[src/rtl/nrzi_encode_tx_pkg.sv]
// Shared USB line definitions for the NRZI transmit encoder: FSM encodings,
// differential line constants and the J/K toggle used by NRZI coding.
package nrzi_encode_tx_pkg;

  typedef logic [1:0] state_t;
  typedef logic [1:0] line_t;

  localparam state_t ST_IDLE    = 2'd0;
  localparam state_t ST_DATA    = 2'd1;
  localparam state_t ST_EOP_SE0 = 2'd2;
  localparam state_t ST_EOP_J   = 2'd3;

  // Line values are packed as {dp, dm}.
  localparam line_t LINE_J   = 2'b10;
  localparam line_t LINE_K   = 2'b01;
  localparam line_t LINE_SE0 = 2'b00;

  function automatic line_t line_toggle(input line_t level);
    return (level == LINE_J) ? LINE_K : LINE_J;
  endfunction

endpackage

[src/rtl/nrzi_encode_tx_if.sv]
// Handshake and line-side signals of the NRZI transmit encoder.
// The serializer/pad side uses master; the encoder uses slave.
interface nrzi_encode_tx_if;

  logic start_txd;
  logic tx_data_in;
  logic tx_data_valid;
  logic tx_last;
  logic tx_ready;
  logic tx_dp;
  logic tx_dm;
  logic tx_oe;
  logic tx_busy;
  logic tx_done;
  logic tx_error;

  modport master (
    output start_txd, tx_data_in, tx_data_valid, tx_last,
    input  tx_ready, tx_dp, tx_dm, tx_oe, tx_busy, tx_done, tx_error
  );

  modport slave (
    input  start_txd, tx_data_in, tx_data_valid, tx_last,
    output tx_ready, tx_dp, tx_dm, tx_oe, tx_busy, tx_done, tx_error
  );

endinterface

[src/rtl/nrzi_encode_tx_bit_timer.sv]
// Line bit timer: counts CLKS_PER_BIT system clocks per line bit and strobes
// on count zero. Held at zero while clear is asserted.
module nrzi_encode_tx_bit_timer #(
  parameter int CLKS_PER_BIT = 1
) (
  input  logic gclk,
  input  logic reset_l,
  input  logic clear,
  output logic strobe
);

  localparam int CNT_W = (CLKS_PER_BIT > 1) ? $clog2(CLKS_PER_BIT) : 1;
  localparam logic [CNT_W-1:0] CNT_LAST = CNT_W'(CLKS_PER_BIT - 1);

  logic [CNT_W-1:0] cnt_q, cnt_d;

  always_comb begin
    cnt_d = cnt_q;
    if (clear) begin
      cnt_d = '0;
    end else if (cnt_q == CNT_LAST) begin
      cnt_d = '0;
    end else begin
      cnt_d = cnt_q + CNT_W'(1);
    end
  end

  always_ff @(posedge gclk or negedge reset_l) begin
    if (!reset_l) begin
      cnt_q <= '0;
    end else begin
      cnt_q <= cnt_d;
    end
  end

  assign strobe = (cnt_q == '0);

endmodule

[src/rtl/nrzi_encode_tx.sv]
// USB full-speed transmit encoder: bit stuffing, NRZI line coding and EOP
// generation between the packet serializer and the transceiver pads.
module nrzi_encode_tx
  import nrzi_encode_tx_pkg::*;
#(
  parameter int CLKS_PER_BIT = 1,
  parameter int STUFF_LEN    = 6,
  parameter int EOP_SE0_BITS = 2
) (
  input  logic gclk,
  input  logic reset_l,
  nrzi_encode_tx_if.slave bus
);

  localparam int EOP_W = $clog2(EOP_SE0_BITS + 1);
  localparam logic [2:0]       ONES_MAX = 3'(STUFF_LEN);
  localparam logic [EOP_W-1:0] EOP_MAX  = EOP_W'(EOP_SE0_BITS);

  state_t           state_q, state_d;
  line_t            line_q, line_d;
  logic             oe_q, oe_d;
  logic             done_q, done_d;
  logic             error_q, error_d;
  logic             last_q, last_d;
  logic [2:0]       ones_q, ones_d;
  logic [EOP_W-1:0] eop_q, eop_d;
  logic             idle;
  logic             strobe;
  logic             ready;

  assign idle = (state_q == ST_IDLE);

  nrzi_encode_tx_bit_timer #(
    .CLKS_PER_BIT(CLKS_PER_BIT)
  ) u_bit_timer (
    .gclk    (gclk),
    .reset_l (reset_l),
    .clear   (idle),
    .strobe  (strobe)
  );

  always_comb begin
    state_d = state_q;
    line_d  = line_q;
    oe_d    = oe_q;
    done_d  = 1'b0;
    error_d = 1'b0;
    last_d  = last_q;
    ones_d  = ones_q;
    eop_d   = eop_q;
    ready   = 1'b0;

    case (state_q)
      ST_IDLE: begin
        line_d = LINE_J;
        oe_d   = 1'b0;
        ones_d = '0;
        last_d = 1'b0;
        eop_d  = '0;
        if (bus.start_txd) begin
          state_d = ST_DATA;
          oe_d    = 1'b1;
        end
      end

      // Stuffing outranks EOP so a trailing run of ones is still broken up.
      ST_DATA: begin
        if (strobe) begin
          if (ones_q == ONES_MAX) begin
            line_d = line_toggle(line_q);
            ones_d = '0;
          end else if (last_q) begin
            state_d = ST_EOP_SE0;
            line_d  = LINE_SE0;
            eop_d   = EOP_W'(1);
          end else begin
            ready = 1'b1;
            if (bus.tx_data_valid) begin
              if (bus.tx_data_in) begin
                ones_d = ones_q + 3'd1;
              end else begin
                line_d = line_toggle(line_q);
                ones_d = '0;
              end
              if (bus.tx_last) begin
                last_d = 1'b1;
              end
            end else begin
              error_d = 1'b1;
              state_d = ST_EOP_SE0;
              line_d  = LINE_SE0;
              eop_d   = EOP_W'(1);
            end
          end
        end
      end

      ST_EOP_SE0: begin
        if (strobe) begin
          if (eop_q == EOP_MAX) begin
            state_d = ST_EOP_J;
            line_d  = LINE_J;
          end else begin
            eop_d = eop_q + EOP_W'(1);
          end
        end
      end

      ST_EOP_J: begin
        if (strobe) begin
          state_d = ST_IDLE;
          oe_d    = 1'b0;
          done_d  = 1'b1;
          line_d  = LINE_J;
        end
      end

      default: begin
        state_d = ST_IDLE;
      end
    endcase
  end

  always_ff @(posedge gclk or negedge reset_l) begin
    if (!reset_l) begin
      state_q <= ST_IDLE;
      line_q  <= LINE_J;
      oe_q    <= 1'b0;
      done_q  <= 1'b0;
      error_q <= 1'b0;
      last_q  <= 1'b0;
      ones_q  <= '0;
      eop_q   <= '0;
    end else begin
      state_q <= state_d;
      line_q  <= line_d;
      oe_q    <= oe_d;
      done_q  <= done_d;
      error_q <= error_d;
      last_q  <= last_d;
      ones_q  <= ones_d;
      eop_q   <= eop_d;
    end
  end

  assign bus.tx_ready = ready;
  assign bus.tx_dp    = line_q[1];
  assign bus.tx_dm    = line_q[0];
  assign bus.tx_oe    = oe_q;
  assign bus.tx_busy  = ~idle;
  assign bus.tx_done  = done_q;
  assign bus.tx_error = error_q;

endmodule

[src/flat_wrapper.sv]
// flat-port wrapper written by rule: the top's interface ports become plain ports
module nrzi_encode_tx_flat import nrzi_encode_tx_pkg::*;
#(
  parameter int CLKS_PER_BIT = 1,
  parameter int STUFF_LEN    = 6,
  parameter int EOP_SE0_BITS = 2
)
  (gclk, reset_l, bus_start_txd, bus_tx_data_in, bus_tx_data_valid, bus_tx_last, bus_tx_ready, bus_tx_dp, bus_tx_dm, bus_tx_oe, bus_tx_busy, bus_tx_done, bus_tx_error);
  nrzi_encode_tx_if bus_i ();
  input  logic gclk;
  input  logic reset_l;
  input wire logic [$bits(bus_i.start_txd)-1:0] bus_start_txd;
  input wire logic [$bits(bus_i.tx_data_in)-1:0] bus_tx_data_in;
  input wire logic [$bits(bus_i.tx_data_valid)-1:0] bus_tx_data_valid;
  input wire logic [$bits(bus_i.tx_last)-1:0] bus_tx_last;
  output wire logic [$bits(bus_i.tx_ready)-1:0] bus_tx_ready;
  output wire logic [$bits(bus_i.tx_dp)-1:0] bus_tx_dp;
  output wire logic [$bits(bus_i.tx_dm)-1:0] bus_tx_dm;
  output wire logic [$bits(bus_i.tx_oe)-1:0] bus_tx_oe;
  output wire logic [$bits(bus_i.tx_busy)-1:0] bus_tx_busy;
  output wire logic [$bits(bus_i.tx_done)-1:0] bus_tx_done;
  output wire logic [$bits(bus_i.tx_error)-1:0] bus_tx_error;
  assign bus_i.start_txd = bus_start_txd;
  assign bus_i.tx_data_in = bus_tx_data_in;
  assign bus_i.tx_data_valid = bus_tx_data_valid;
  assign bus_i.tx_last = bus_tx_last;
  assign bus_tx_ready = bus_i.tx_ready;
  assign bus_tx_dp = bus_i.tx_dp;
  assign bus_tx_dm = bus_i.tx_dm;
  assign bus_tx_oe = bus_i.tx_oe;
  assign bus_tx_busy = bus_i.tx_busy;
  assign bus_tx_done = bus_i.tx_done;
  assign bus_tx_error = bus_i.tx_error;
  nrzi_encode_tx #(.CLKS_PER_BIT(CLKS_PER_BIT), .STUFF_LEN(STUFF_LEN), .EOP_SE0_BITS(EOP_SE0_BITS)) u_core (.gclk(gclk), .reset_l(reset_l), .bus(bus_i));
endmodule
[config.mk]
export PLATFORM = asap7
export DESIGN_NAME = nrzi_encode_tx_flat
export DESIGN_NICKNAME = d
export VERILOG_FILES = /design/src/rtl/nrzi_encode_tx_pkg.sv /design/src/rtl/nrzi_encode_tx_if.sv /design/src/rtl/nrzi_encode_tx_bit_timer.sv /design/src/rtl/nrzi_encode_tx.sv /design/src/flat_wrapper.sv
export SDC_FILE = /design/constraint.sdc
export NUM_CORES = 1
export LEC_CHECK = 0
export BUFFER_PORTS_ARGS = -buffer_cell BUFx2_ASAP7_75t_R
export CAP_MARGIN = 10
export CELL_PAD_IN_SITES_DETAIL_PLACEMENT = 0
export CELL_PAD_IN_SITES_GLOBAL_PLACEMENT = 1
export CORE_MARGIN = 1.2
export CORE_UTILIZATION = 27
export CORNER = BC
export CTS_CLUSTER_DIAMETER = 8
export DETAILED_ROUTE_END_ITERATION = 8
export PLACE_DENSITY_LB_ADDON = 0.1
export SLEW_MARGIN = 20
export SYNTH_ARGS = -nofsm -noshare
export SYNTH_HDL_FRONTEND = slang
export SYNTH_SLANG_ARGS = --single-unit
[constraint.sdc]
# times in ps, capacitances in fF
create_clock -name gclk -period 250 [get_ports gclk]
set_input_delay 50 -clock gclk [delete_from_list [all_inputs] [get_ports gclk]]
set_output_delay 50 -clock gclk [all_outputs]
set_load 5 [all_outputs]
==> summary.md <==
| Metric | Value |
|---|---|
| Vias | `771` |
| Normalized max-slew margin | `0.8056` |
| Final Hold Vio Count | `0` |
| CP Buf/Inv Count | `1` |
| Vias in the first global route | `around 760` |
| # H-tree levels | `1` |
| GRT Overall Usage | `0.03590` |
| Post-synth top area share | `0.4361` |
| Largest net degree at the start of global routing | `14` |
| Peak VDD IR | `~0.0041 V` |
| CTS resizes | `0` |
| CTS clk-pin slew, worst paths | `approximately 18 ps` |
| Synthesis-stage register bit count | `13` |
| Die Height | `8.869 um` |
| Fin crit period | `roughly 220 ps` |
| Grt total ovfl | `0` |
| First-pass detailed-route iteration total | `4` |
| Die span in x | `8.869 um` |
| CTS max path bufs | `2` |
| Register area share after synthesis | `0.4361` |
| DRC violation count after routing | `0` |
| GPL Wtd Cong | `between 0.4 and 0.5` |
| CTS Hold Bufs | `0` |
| Cells after Synth | `just under 80` |
| Core area | `around 40 um^2` |
| Setup Fix Bufs, Post-CTS | `0` |
| Crit-path slowest cell | `DFFASRHQNx1` |
| Worst-Skew Late Latency | `between 30 and 40 ps` |
| Syn_area_per_cell | `between 0.1 and 0.15 um^2` |
| Post-Route Setup TNS | `0 ps` |
| Via density | `between 5 and 6` |
| WP data arrival | `170 ps` |
| Nets@finish | `113` |
| Max-Cap Viols | `0` |
| Multi-input logic area | `5.307 um^2` |
| Worst Setup Path Type | `register to output pin` |
| Fill cells | `approximately 220` |
| Root buffer cell | `BUFx2` |
| R2r endpoint | `u_core.ones_q[2]$_DFFE_PN0P_` |
| CTS tree | `built` |
| WL/cell | `about 1.4 um` |
| Leak Pwr | `6.340 nW` |
| First-pass GRT wire length | `about 350 um` |
| HPWL Detailed | `159.1 um` |
| RSZ-0062 raised after global routing | `false` |
| Reg-to-reg startpoint | `u_core.last_q$_DFFE_PN0P_` |
| Synthesized area | `between 10 and 15 um^2` |
| I/O pins | `13` |
| Initial core utilization | `0.2832` |
| # rows | `23` |
| Worst setup EP type | `output pin` |
| N_diodes | `0` |
| Synthesis Warnings | `1` |
| Area leader, netlist | `DFFASRHQNx1` |
| Setup violations, final | `0` |
| R2r setup slk | `roughly 76 ps` |
| Die area | `just under 80 um^2` |
| Register area | `roughly 4.9 um^2` |
| Number of cells on the worst reg-to-reg path | `4` |
| Peak Freq | `about 4500 MHz` |
| Critical path data required time | `about 200 ps` |
| WL final | `approximately 210 um` |
| Startpoint Class | `register` |
| Status | `complete, no violations` |
| DRT antenna net count | `0` |
| Hold Crit Class | `input port to asynchronous set/reset pin` |
| Share of cells above drive strength 1 | `0.3113` |
| Clk_skew | `2.270 ps` |
| Synth cell types | `23` |
| Synth area leaders | `DFFASRHQNx1, AND4x1, AO21x1` |
| Starting DRT DRC Count | `11` |
| Num CTS Buffers | `3` |
| PwrDens | `30400 mW/mm^2` |
| Crit-path cells | `NOR2x1 > NAND2x1 > AND3x1 > BUFx2` |
| PortBufs | `12` |
| Area delta synth->final | `24.77%` |
| Crit share post-route | `0.8802` |
| Largest stage delay, worst path | `51 ps` |
| CP delay by family, top | `simple AND/OR/NAND/NOR gates` |
| Slew Viols, Final | `0` |
| Transition time at the pin with the least slew margin | `a little over 60 ps` |
| CTS sink cnt | `13` |
| CP Max Fanout | `5` |
| Hold_ws | `approximately 22 ps` |
==> cells by family (layout without fill, tap and decap cells) <==
| kind of cell | Yosys count | in the layout | share of synthesized area |
|---|---|---|---|
| DFF | 13 | 13 | 0.4361 |
| buffers and inverters | 16 | 31 | 0.09032 |
| AOI/OAI and AO/OA | 21 | 21 | 0.2168 |
| and+or+nand+nor | 27 | 27 | 0.2387 |
| other | 1 | 13 | 0.003871 |
| xor gates and xnor gates | 1 | 1 | 0.01419 |
==> cells in the mapped netlist <==
library cell / count
OAI22x1: 1
INVx1: 12
AND2x2: 4
OA21x2: 2
AOI221x1: 1
NOR2x1: 4
AND2x4: 2
BUFx4f: 1
AOI21x1: 2
TIEHIx1: 1
OA211x2: 1
BUFx6f: 2
AND3x4: 1
DFFASRHQNx1: 13
AO22x2: 1
AND3x1: 4
INVx4: 1
AND4x1: 7
OAI21x1: 4
AO221x2: 2
AO21x1: 7
NAND2x1: 5
XNOR2x2: 1
==> layer usage <==
layer / track usage / vias up / wire (um)
M7: 0 / - / 0
M6: 0 / 0 / 0
M5: 0.01970 / 0 / 9
M4: 0.01366 / 11 / 14
M3: 0.06435 / 32 / 98
M2: 0.07934 / 419 / 87
M1: - / 309 / -
==> cell usage in the layout, fill, tap and decap left out <==
cell type,Yosys,routed
AND3x1,4,4
AOI21x1,2,2
OA21x2,2,2
XNOR2x2,1,1
BUFx3,0,2
AO22x2,1,1
BUFx2,0,16
AND2x4,2,2
OA211x2,1,1
AND4x1,7,7
OAI21x1,4,4
INVx4,1,1
NAND2x1,5,5
AO221x2,2,2
AND2x2,4,4
DFFASRHQNx1,13,13
AO21x1,7,7
INVx1,12,12
NOR2x1,4,4
TIEHIx1,1,13
AND3x4,1,1
AOI221x1,1,1
OAI22x1,1,1
==> report_power, final <==
group,internal (mW),leakage [nW],switching (mW),total (mW)
Clock,0.0213,0.174,0.0260,0.0473
Combinational,0.102,4.76,0.142,0.244
Sequential,0.109,1.41,0.0279,0.137
Total,0.233,6.34,0.196,0.429
==> worst max-delay path by stage <==
stage	slack [ps]	startpoint	cells past startpoint	to
finish	30	u_core.ones_q[1]$_DFFE_PN0P_	4	bus_tx_ready
CTS	28	u_core.ones_q[1]$_DFFE_PN0P_	4	bus_tx_ready
global route	21	u_core.ones_q[1]$_DFFE_PN0P_	4	bus_tx_ready
detailed placement	65	u_core.ones_q[1]$_DFFE_PN0P_	4	bus_tx_ready
floorplan	78	u_core.state_q[1]$_DFFE_PN0P_	3	bus_tx_ready
global placement	66	u_core.ones_q[1]$_DFFE_PN0P_	4	bus_tx_ready
==> per-stage QoR <==
| step | cell area, um^2 | std cells | total power, mW | utilization | setup slack [ps] |
|---|---|---|---|---|---|
| 6_report | 14.10 | 152 | 0.4286 | 0.3533 | 29.94 |
| 5_1_grt | 14.10 | 152 | 0.4482 | 0.3533 | 21.04 |
| 4_1_cts | 14.10 | 152 | 0.4332 | 0.3533 | 27.73 |
| 3_5_place_dp | 13.81 | 148 | 0.3846 | 0.3460 | 64.73 |
| 3_3_place_gp | 13.81 | 148 | 0.3844 | 0.3460 | 65.53 |
| 2_1_floorplan | 11.82 | 91 | 0.3518 | - | 78.45 |
==> layout make-up <==
type	instances	share of cell area
Multi-Input combinational cell	49	0.3764
Tie cell	13	0.04033
Sequential cell	13	0.3495
Timing Repair Buffer	14	0.07446
Inverter	13	0.04343
Clock buffer	4	0.02068
Tap cell	46	0.09514
==> registers in the layout, indices dropped and copies added, names as in the netlist <==
name and cells:
u_core.ones_q 3, u_core.eop_q 2, u_core.line_q 2, u_core.state_q 2
u_core.bus.tx_done 1, u_core.bus.tx_error 1, u_core.bus.tx_oe 1, u_core.last_q 1
Power figures use the tool's default switching activity.
